<file path="config.mk">
export PLATFORM = asap7
export DESIGN_NAME = any1_vstep_flat
export DESIGN_NICKNAME = d
export VERILOG_FILES = /design/src/rtl/any1_vstep_if.sv /design/src/rtl/any1_vstep.sv /design/src/flat_wrapper.sv
export SDC_FILE = /design/constraint.sdc
export NUM_CORES = 1
export LEC_CHECK = 0
export BUFFER_PORTS_ARGS = -buffer_cell BUFx3_ASAP7_75t_R
export CAP_MARGIN = 20
export CORE_MARGIN = 3
export CORE_UTILIZATION = 40
export CORNER = TC
export DETAILED_ROUTE_END_ITERATION = 12
export GPL_ROUTABILITY_DRIVEN = 0
export MAX_ROUTING_LAYER = M5
export PLACE_DENSITY = 0.78
export SYNTH_ARGS = -nofsm -noshare
export SYNTH_HDL_FRONTEND = slang
export SYNTH_SLANG_ARGS = --single-unit
export TNS_END_PERCENT = 1
</file>
<file path="constraint.sdc">
# times in ps, capacitances in fF
create_clock -name clk -period 340 [get_ports clk]
set_clock_uncertainty 20 [all_clocks]
set_input_delay 0 -clock clk [delete_from_list [all_inputs] [get_ports clk]]
set_output_delay 0 -clock clk [all_outputs]
set_load 2 [all_outputs]
</file>
<file path="src/rtl/any1_vstep_if.sv">
// any1_vstep interface: issue-side control plus memory valid/ack.
// master drives start/vl/mask/flush/ack; slave is the sequencer.
interface any1_vstep_if #(
  parameter int VLMAX = 64
);
  localparam int SW = $clog2(VLMAX);

  logic             start;
  logic [SW:0]      vl;
  logic [VLMAX-1:0] mask;
  logic             flush;
  logic             ack;
  logic [SW-1:0]    step;
  logic             req;
  logic             busy;
  logic             done;
  logic [SW:0]      elem_cnt;

  modport master (
    output start, vl, mask, flush, ack,
    input  step, req, busy, done, elem_cnt
  );

  modport slave (
    input  start, vl, mask, flush, ack,
    output step, req, busy, done, elem_cnt
  );
endinterface

</file>
<file path="src/rtl/any1_vstep.sv">
// any1_vstep: vector element sequencer feeding the agen step input.
// Define ANY1_VSTEP_MASK_EN to honor the element mask.
module any1_vstep #(
  parameter int VLMAX = 64
) (
  input logic         clk,
  input logic         rst,
  any1_vstep_if.slave v
);
  localparam int SW = $clog2(VLMAX);
  localparam int LW = SW + 1;

  typedef enum logic [1:0] {
    IDLE, AGEN, REQ, DONE
  } st_t;

  st_t           st, nst;
  logic [SW-1:0] step_q;
  logic [SW-1:0] nidx;
  logic [LW-1:0] vl_q;
  logic [LW-1:0] vlc;
  logic [LW-1:0] lim;
  logic [LW-1:0] base;
  logic [LW-1:0] cnt;
  logic          found;
  logic          go;
  logic          adv;

  assign vlc = (v.vl > LW'(VLMAX))
             ? LW'(VLMAX) : v.vl;
  assign lim = (st == IDLE) ? vlc : vl_q;
  // Search is done at LW bits so step=max cannot wrap to 0
  assign base = (st == IDLE) ? '0
              : {1'b0, step_q} + LW'(1);

  assign go  = (st == IDLE) && v.start;
  assign adv = (st == REQ) && v.ack && !v.flush;

`ifdef ANY1_VSTEP_MASK_EN
  logic [VLMAX-1:0] mask_q;
  logic [VLMAX-1:0] msk;
  logic [VLMAX-1:0] cand;

  assign msk = (st == IDLE) ? v.mask : mask_q;

  always_comb begin
    cand  = '0;
    nidx  = '0;
    found = 1'b0;
    for (int i = 0; i < VLMAX; i++)
      cand[i] = msk[i]
             && (LW'(i) >= base)
             && (LW'(i) < lim);
    for (int i = VLMAX - 1; i >= 0; i--)
      if (cand[i]) begin
        nidx  = SW'(i);
        found = 1'b1;
      end
  end

  always_ff @(posedge clk or negedge rst)
    if (!rst)
      mask_q <= '0;
    else if (go)
      mask_q <= v.mask;
`else
  logic unused_mask;

  assign unused_mask = ^v.mask;
  assign nidx        = base[SW-1:0];
  assign found       = base < lim;
`endif

  always_ff @(posedge clk or negedge rst)
    if (!rst)
      st <= IDLE;
    else
      st <= nst;

  always_comb begin
    nst = st;
    unique case (st)
      IDLE: if (v.start)
              nst = found ? AGEN : DONE;
      AGEN: nst = REQ;
      REQ:  if (v.ack)
              nst = found ? AGEN : DONE;
      DONE: nst = IDLE;
      default: nst = IDLE;
    endcase
    if (v.flush && st != IDLE)
      nst = IDLE;
  end

  always_comb begin
    v.req      = (st == REQ);
    v.busy     = (st != IDLE);
    v.done     = (st == DONE);
    v.step     = step_q;
    v.elem_cnt = cnt;
  end

  always_ff @(posedge clk or negedge rst)
    if (!rst) begin
      step_q <= '0;
      vl_q   <= '0;
      cnt    <= '0;
    end else if (go) begin
      vl_q <= vlc;
      cnt  <= '0;
      if (found)
        step_q <= nidx;
    end else if (adv) begin
      cnt <= cnt + LW'(1);
      if (found)
        step_q <= nidx;
    end
endmodule

</file>
<file path="src/flat_wrapper.sv">
// flat-port wrapper written by rule: the top's interface ports become plain ports
module any1_vstep_flat 
#(
  parameter int VLMAX = 64
)
  (clk, rst, v_start, v_vl, v_mask, v_flush, v_ack, v_step, v_req, v_busy, v_done, v_elem_cnt);
  any1_vstep_if #(.VLMAX(VLMAX)) v_i ();
  input logic clk;
  input logic rst;
  input wire logic [$bits(v_i.start)-1:0] v_start;
  input wire logic [$bits(v_i.vl)-1:0] v_vl;
  input wire logic [$bits(v_i.mask)-1:0] v_mask;
  input wire logic [$bits(v_i.flush)-1:0] v_flush;
  input wire logic [$bits(v_i.ack)-1:0] v_ack;
  output wire logic [$bits(v_i.step)-1:0] v_step;
  output wire logic [$bits(v_i.req)-1:0] v_req;
  output wire logic [$bits(v_i.busy)-1:0] v_busy;
  output wire logic [$bits(v_i.done)-1:0] v_done;
  output wire logic [$bits(v_i.elem_cnt)-1:0] v_elem_cnt;
  assign v_i.start = v_start;
  assign v_i.vl = v_vl;
  assign v_i.mask = v_mask;
  assign v_i.flush = v_flush;
  assign v_i.ack = v_ack;
  assign v_step = v_i.step;
  assign v_req = v_i.req;
  assign v_busy = v_i.busy;
  assign v_done = v_i.done;
  assign v_elem_cnt = v_i.elem_cnt;
  any1_vstep #(.VLMAX(VLMAX)) u_core (.clk(clk), .rst(rst), .v(v_i));
endmodule
</file>
=== Word-level counts from Yosys, hierarchy flattened ===
Index checks and enable logic that the tools add are counted.
W data, S select, Z words.

* Add/sub/neg operators: 2
* Order comparisons: 2
* Equal/unequal tests: 5
* Muxes and demuxes: 13
* Reductions and logical operators: 9

{| class="wikitable"
|+ Operator list
! operator !! count
|-
| $mux W7 || 5
|-
| $mux W6 || 3
|-
| $mux W2 || 4
|-
| $pmux W2 S4 || 1
|-
| $add A6 B1 Y7 const B || 1
|-
| $add A7 B1 Y7 const B || 1
|-
| $gt A7 B7 Y1 const B || 1
|-
| $lt A7 B7 Y1 || 1
|-
| $eq A2 B2 Y1 const B || 2
|-
| $logic_and A1 B1 Y1 || 4
|-
| $reduce_bool A2 Y1 || 2
|-
| $ne A3 B2 Y1 const B || 1
|-
| $ne A3 B3 Y1 const B || 1
|-
| $eq A2 B1 Y1 const B || 1
|-
| $logic_not A2 Y1 || 1
|-
| $reduce_and A2 Y1 || 1
|-
| $logic_not A1 Y1 || 1
|}

* Register bits after elaboration: 22
* Output and inout bits: 16
* Word-level logic and storage cells: 35

=== Longest topological paths before layout ===
Gate-level depths: netlist (run 1).

* Depth in word-level cells: 8
* Mapped depth: 9

=== Worst setup path before layout (run 1) ===
OpenSTA, ideal clock, no wires.

* Path kind: register to register
* Start: register u_core.step_q[2] (netlist: u_core.v.step[2])
* End: register u_core.step_q[5] (netlist: u_core.v.step[5])
* Arrival: 315.2 ps
* Setup slack: -16.5 ps
* Stages on the path, launching flop included: 9
* Buffers on the path: 1
* Cell sequence: DFFASRHQNx1 -> BUFx6f -> OR4x1 -> XNOR2x1 -> AO32x1 -> AO21x2 -> AO221x2 -> NAND2x2 -> AO32x2

* Cells in the longest elaborated chain, start to end: 6

{| class="wikitable"
|+ RTL lines
! item !! RTL line !! text
|-
| start: declaration || any1_vstep.sv:18 || <nowiki>logic [SW-1:0] step_q;</nowiki>
|-
| start signal: assignment || any1_vstep.sv:112 || <nowiki>step_q <= nidx;</nowiki>
|-
| start signal: assignment || any1_vstep.sv:116 || <nowiki>step_q <= nidx;</nowiki>
|-
| $add A6 B1 Y7 (*) || any1_vstep.sv:34 || <nowiki>: {1'b0, step_q} + LW'(1);</nowiki>
|-
| $mux W7 (*) || any1_vstep.sv:33 || <nowiki>assign base = (st == IDLE) ? '0</nowiki>
|-
| $lt A7 B7 Y1 || any1_vstep.sv:71 || <nowiki>assign found = base < lim;</nowiki>
|-
| $mux W6 (*) || any1_vstep.sv:111, any1_vstep.sv:115 ||
|-
| $mux W6 || any1_vstep.sv:113 || <nowiki>end else if (adv) begin</nowiki>
|-
| $mux W6 (*) || any1_vstep.sv:108 || <nowiki>end else if (go) begin</nowiki>
|}

Every way passes the cells marked *; elsewhere a longest branch is shown, timed or not. The select of a mux whose other input is x is not followed.
A chain may end at the register's enable or synchronous reset.

=== Worst setup path in the final report (run 1) ===
* Start: register u_core.step_q[0] (netlist: u_core.v.step[0])
* End: register u_core.step_q[5] (netlist: u_core.v.step[5])

The elaborated chain is that of the path after synthesis.

==> results of run 1 <==
-- cell usage in the layout, fill, tap and decap left out, types with 2 or more instances in the layout --
master,n
AND2x2,8
AND3x1,10
AND4x1,2
AO21x1,15
AOI211x1,3
BUFx2,51
BUFx3,51
BUFx6f,4
DFFASRHQNx1,22
INVx1,24
NAND2x1,8
NOR2x1,7
OA21x2,6
OA31x2,5
OAI21x1,8
OAI22x1,2
OR2x2,4
OR3x1,11
OR4x1,3
OR4x2,2
TIEHIx1,22
XNOR2x1,2
XNOR2x2,3
XOR2x2,2
-- layout make-up --
class	instances	area (sq um)
fill	291	21.4
multi-input combinational	115	12.7
timing repair buffer	103	8.54
sequential	22	8.34
tap	54	1.57
inverter	26	1.21
tie	22	0.962
clock buffer	3	0.219
clock inverter	1	0.0729
-- critical path, delay by kind of cell (launching register included) --
kind | cells | cell delay [ps]
AOI/OAI and AO/OA | 4 | 136
and+or+nand+nor | 2 | 75
DFF | 1 | 72
xor gates and xnor gates | 1 | 33
-- flip-flops by register name, indices dropped and copies added (netlist names) --
name and cells:
u_core.st 2, u_core.v.elem_cnt 7, u_core.v.step 6, u_core.vl_q 7
-- logic make-up after synthesis --
logic type / after synthesis / share of synthesized area (%)
other cells: 1 / 0.189
flops: 22 / 36.0
compound gates: 46 / 24.5
fa+ha+maj: 1 / 0.566
xor+xnor: 7 / 4.97
simple gates: 61 / 24.7
buf+inv: 35 / 9.12
-- routing by layer --
| metal | up-vias | share of wire (%) | routed length [um] | global-route usage, % |
|---|---|---|---|---|
| M4 | 20 | 8.9 | 48 | 1.26 |
| M7 | - | 0 | 0 | - |
| M6 | 0 | 0 | 0 | - |
| M3 | 80 | 49 | 263 | 7.63 |
| M2 | 1062 | 36 | 195 | 7.27 |
| M5 | 0 | 5.9 | 32 | 1.87 |
| M1 | 803 | - | - | - |
-- per-stage QoR --
stage / total power, mW / worst slack, ps
2_1_floorplan: 0.314 / -15.1
5_1_grt: 0.482 / -19.8
4_1_cts: 0.464 / -10.4
6_report: 0.462 / -12.0
3_3_place_gp: 0.399 / -3.43
3_5_place_dp: 0.402 / -7.55
-- how the worst min path moves through the flow --
stage                     cells past startpoint              endpoint  slack [ps]  startpoint
after floorplan                               0          u_core.st[0]         -41         rst
after global placement                        1  u_core.v.elem_cnt[2]         -11         rst
after detailed placement                      1  u_core.v.elem_cnt[2]         -12         rst
after CTS                                     7  u_core.v.elem_cnt[0]           4       v_ack
after global routing                          7  u_core.v.elem_cnt[0]           6       v_ack
final                                         6        u_core.vl_q[4]           6     v_vl[6]
-- power breakdown --
group          switching (mW)  leakage [nW]  total, mW  internal [mW]
clock network          0.0263         0.281     0.0368         0.0104
logic                   0.145          25.2      0.321          0.177
registers              0.0185          3.31      0.104         0.0853
total                   0.189          28.8      0.462          0.272
-- repair_timing --
action                                  in CTS  in global routing
hold buffers                                48                  0
endpoints found under the hold margin       38                  0
setup buffers                                1                  0
endpoints found under the setup margin       7                  7
pin swaps                                    9                  1
resized for setup                            1                  0
==> impl_metrics.toml, run 1 <==
[logic_synthesis]
ys_warn_count = 1
synth_flop_cell = "DFFASRHQNx1"
yosysMostFrequentCell = "INVx1"
synth_common_cells = "INVx1 (24), DFFASRHQNx1 (22), AO21x1 (15)"
yosysSeqAreaShare_pct = 36.0
yosysUniqueCellTypes = 39
synth_area_leader_cell = "DFFASRHQNx1"
synth-seq-cells = 22
syn_area_sq_um = 23.2
synthTopCellsByArea = "DFFASRHQNx1 (36%), AO21x1 (5.7%), OA31x2 (4.7%), INVx1 (4.5%), OR3x1 (4.2%)"
synthCells = 173
async_flop_share_pct = 100
yosys.area.top_type_share_pct = 36.0
syn_avg_cell_area_sq_um = 0.134

[critical_path]
critPathLaunchType = "flip-flop"
crit_path_end = "u_core.v.step[5]"
cp-startpoint = "u_core.v.step[0]"
critPathMaxStageDelay_ps = 72
reg2regPathDepth = 7
ff2ff_setup_slack_ps = -12
critPathKind = "flip-flop to flip-flop"
reg2reg_to = "u_core.v.step[5]"
worstPathMaxFanout = 6
rr_startpoint = "u_core.v.step[0]"
crit_chain = "OR4x1, XNOR2x1, AO32x1, AO21x2, AO221x2, NAND2x2, AO32x2"
crit_arrival_ps = 368
end_kind = "flip-flop"
cp_data_required_time_ps = 356
cp_slowest_cell = "DFFASRHQNx1"

[detailed_routing]
wl_um = 540
dr.pass1.iters = 2
drcViolationCount = 0
drt-wirelength-per-cell_um = 1.56
vias_per_cell = 5.68
num_vias = 1965
first_iter_violations = 51
ant_nets = 0

[global_routing]
grt-ovfl-total = 0
grtUsageTotal_pct = 4.83
grt_max_degree = 23
grt_pass1_wl_um = 888
grt_pass1_vias = 1964

[clocking]
clk_path_buf_depth = 2
clock_latency_ps = 51
clkSinkCount = 22
numCtsBuffers = 3
clkSlewWorstSetupHoldPaths_ps = 41
cts_root_buf = "BUFx2"
htree_levels = 1
cts_tree = "done"

[sta]
fmax_ghz = 2.84
min_period_ps = 352
finalSetupViolations = 5
tns_ps = -31.4
rsz0062_at_grt = "true"
finalCritPeriodShare_pct = 104
maxSlewViolCount = 0
hold_ws_ps = 5.73
hold_viol = 0
setup_slack_ps = -12.0
relSlewSlack_pct = 68.3
worst_slew_pin_slew_ps = 101

[die]
rows = 27
die-area_sq_um = 185
die_w_um = 13.6
pin_count = 92
die_h_um = 13.6
initial_core_util_pct = 42.1
coreArea_sq_um = 55.1

[final_layout]
utilization_pct = 61.1
design_area_sq_um = 33.7
finalNonFillerCells = 346
syn_to_final_growth_pct = 45.2
nets = 369
antennaDiodeCount = 0
drive_gt1_share_pct = 50.7

[placed_design]
dp_cells = 293
place_hpwl_um = 424
postPlaceCellArea_sq_um = 29.7
portBuffers = 27

[power]
p_leak_nw = 28.8
power.density_nw_per_um2 = 13700
ir_drop_mv = 3.05

[worst_hold_path]
hp-class = "input pin to flip-flop"

[status]
violations = "negative setup slack"
status = "finished with violations"

[run]
drv_cap = 0
Note: power is estimated with default switching activity, not from simulation.
==> run 2: changes to the inputs <==
Settings changed: RECOVER_POWER set to 25.
==> impl_metrics.toml, run 2 (synthesized netlist as in run 1, its figures left out) <==
[die]
initial_core_util_pct = 42.1
die-area_sq_um = 185
die_h_um = 13.6
die_w_um = 13.6
pin_count = 92
coreArea_sq_um = 55.1
rows = 27

[clocking]
clock_latency_ps = 51
clkSinkCount = 22
clk_path_buf_depth = 2
numCtsBuffers = 3
htree_levels = 1
clkSlewWorstSetupHoldPaths_ps = 41
cts_tree = "done"
cts_root_buf = "BUFx2"

[final_layout]
nets = 369
mostFrequentLayoutCells = "BUFx2 (52), BUFx3 (50), INVx1 (24), DFFASRHQNx1 (22), TIEHIx1 (22)"
utilization_pct = 61.1
syn_to_final_growth_pct = 45.2
drive_gt1_share_pct = 50.7
antennaDiodeCount = 0
design_area_sq_um = 33.7
finalNonFillerCells = 346
final_common_cell = "BUFx2"

[detailed_routing]
vias_per_cell = 5.68
drcViolationCount = 0
drt-wirelength-per-cell_um = 1.56
dr.pass1.iters = 2
wl_um = 540
first_iter_violations = 51
ant_nets = 0
num_vias = 1965

[placed_design]
postPlaceCellArea_sq_um = 29.7
portBuffers = 27
place_hpwl_um = 424
dp_slack_ps = -7.55
dp_cells = 293

[sta]
hold_ws_ps = 5.73
rsz0062_at_grt = "true"
worst_slew_pin_slew_ps = 102
fmax_ghz = 2.84
hold_viol = 0
finalSetupViolations = 5
finalCritPeriodShare_pct = 104
maxSlewViolCount = 0
setup_slack_ps = -12.0
min_period_ps = 352
tns_ps = -31.4
relSlewSlack_pct = 68.3

[global_routing]
grt_pass1_wl_um = 888
grtUsageTotal_pct = 4.83
grt-ovfl-total = 0
grt_pass1_vias = 1964
grt_max_degree = 23

[critical_path]
critPathLaunchType = "flip-flop"
crit_chain = "OR4x1, XNOR2x1, AO32x1, AO21x2, AO221x2, NAND2x2, AO32x2"
crit_arrival_ps = 368
ff2ff_setup_slack_ps = -12
cp_data_required_time_ps = 356
cp_slowest_cell = "DFFASRHQNx1"
critPathMaxStageDelay_ps = 72
end_kind = "flip-flop"
critPathKind = "flip-flop to flip-flop"
worstPathMaxFanout = 6

[power]
power.density_nw_per_um2 = 13700
p_leak_nw = 28.8
ir_drop_mv = 3.05
p_total_uw = 462

[run]
drv_cap = 0

[status]
status = "finished with violations"
violations = "negative setup slack"

[worst_hold_path]
hp-class = "input pin to flip-flop"
-- run 2: cell count changes in the layout (fill, tap and decap cells not counted) --
| cell | change |
|---|---|
| BUFx2 | +1 |
| BUFx3 | -1 |
-- run 2: metal layers --
metal / part of all wire (%) / routed length (um) / track usage, % / vias to the layer above
M6: 0 / 0 / - / 0
M2: 36 / 195 / 7.27 / 1062
M1: - / - / - / 803
M7: 0 / 0 / - / -
M3: 49 / 263 / 7.63 / 80
M5: 5.9 / 32 / 1.87 / 0
M4: 8.9 / 48 / 1.26 / 20
-- run 2: where the power goes --
group | switching, mW | internal [mW]
clock network | 0.0263 | 0.0104
registers | 0.0185 | 0.0853
logic | 0.145 | 0.176
total | 0.189 | 0.272
-- run 2: worst paths after layout --
kind	startpoint	endpoint	depth (start not counted)
min	v_vl[6]	u_core.vl_q[4]	6
max	u_core.v.step[0]	u_core.v.step[5]	7
min in group asynchronous	rst	u_core.v.elem_cnt[2]	6
max reg2reg	u_core.v.step[0]	u_core.v.step[5]	7
min reg2reg	u_core.vl_q[0]	u_core.vl_q[0]	2
max in group asynchronous	rst	u_core.v.step[0]	6
-- run 2: timing repair --
action	CTS	global route
endpoints found under the hold margin	38	0
pin swaps	9	1
gates resized for setup	1	0
hold buffers	48	0
setup buffers	1	0
endpoints found under the setup margin	7	7
-- run 2: cell type report --
cell class              instances  area [sq um]
inverters                      26          1.21
flip-flops and latches         22          8.34
repair buffers                103          8.53
tie cells                      22         0.962
well taps                      54          1.57
fillers                       292          21.5
clock buffers                   3         0.219
clock inverters                 1        0.0729
multi-input cells             115          12.7
-- run 2: worst max-delay path, delay by kind of cell, from the launching register on --
| family | cells | cell delay [ps] |
|---|---|---|
| flip-flops | 1 | 72 |
| AO/OA/AOI/OAI | 4 | 136 |
| XOR/XNOR | 1 | 33 |
| AND/OR/NAND/NOR | 2 | 75 |
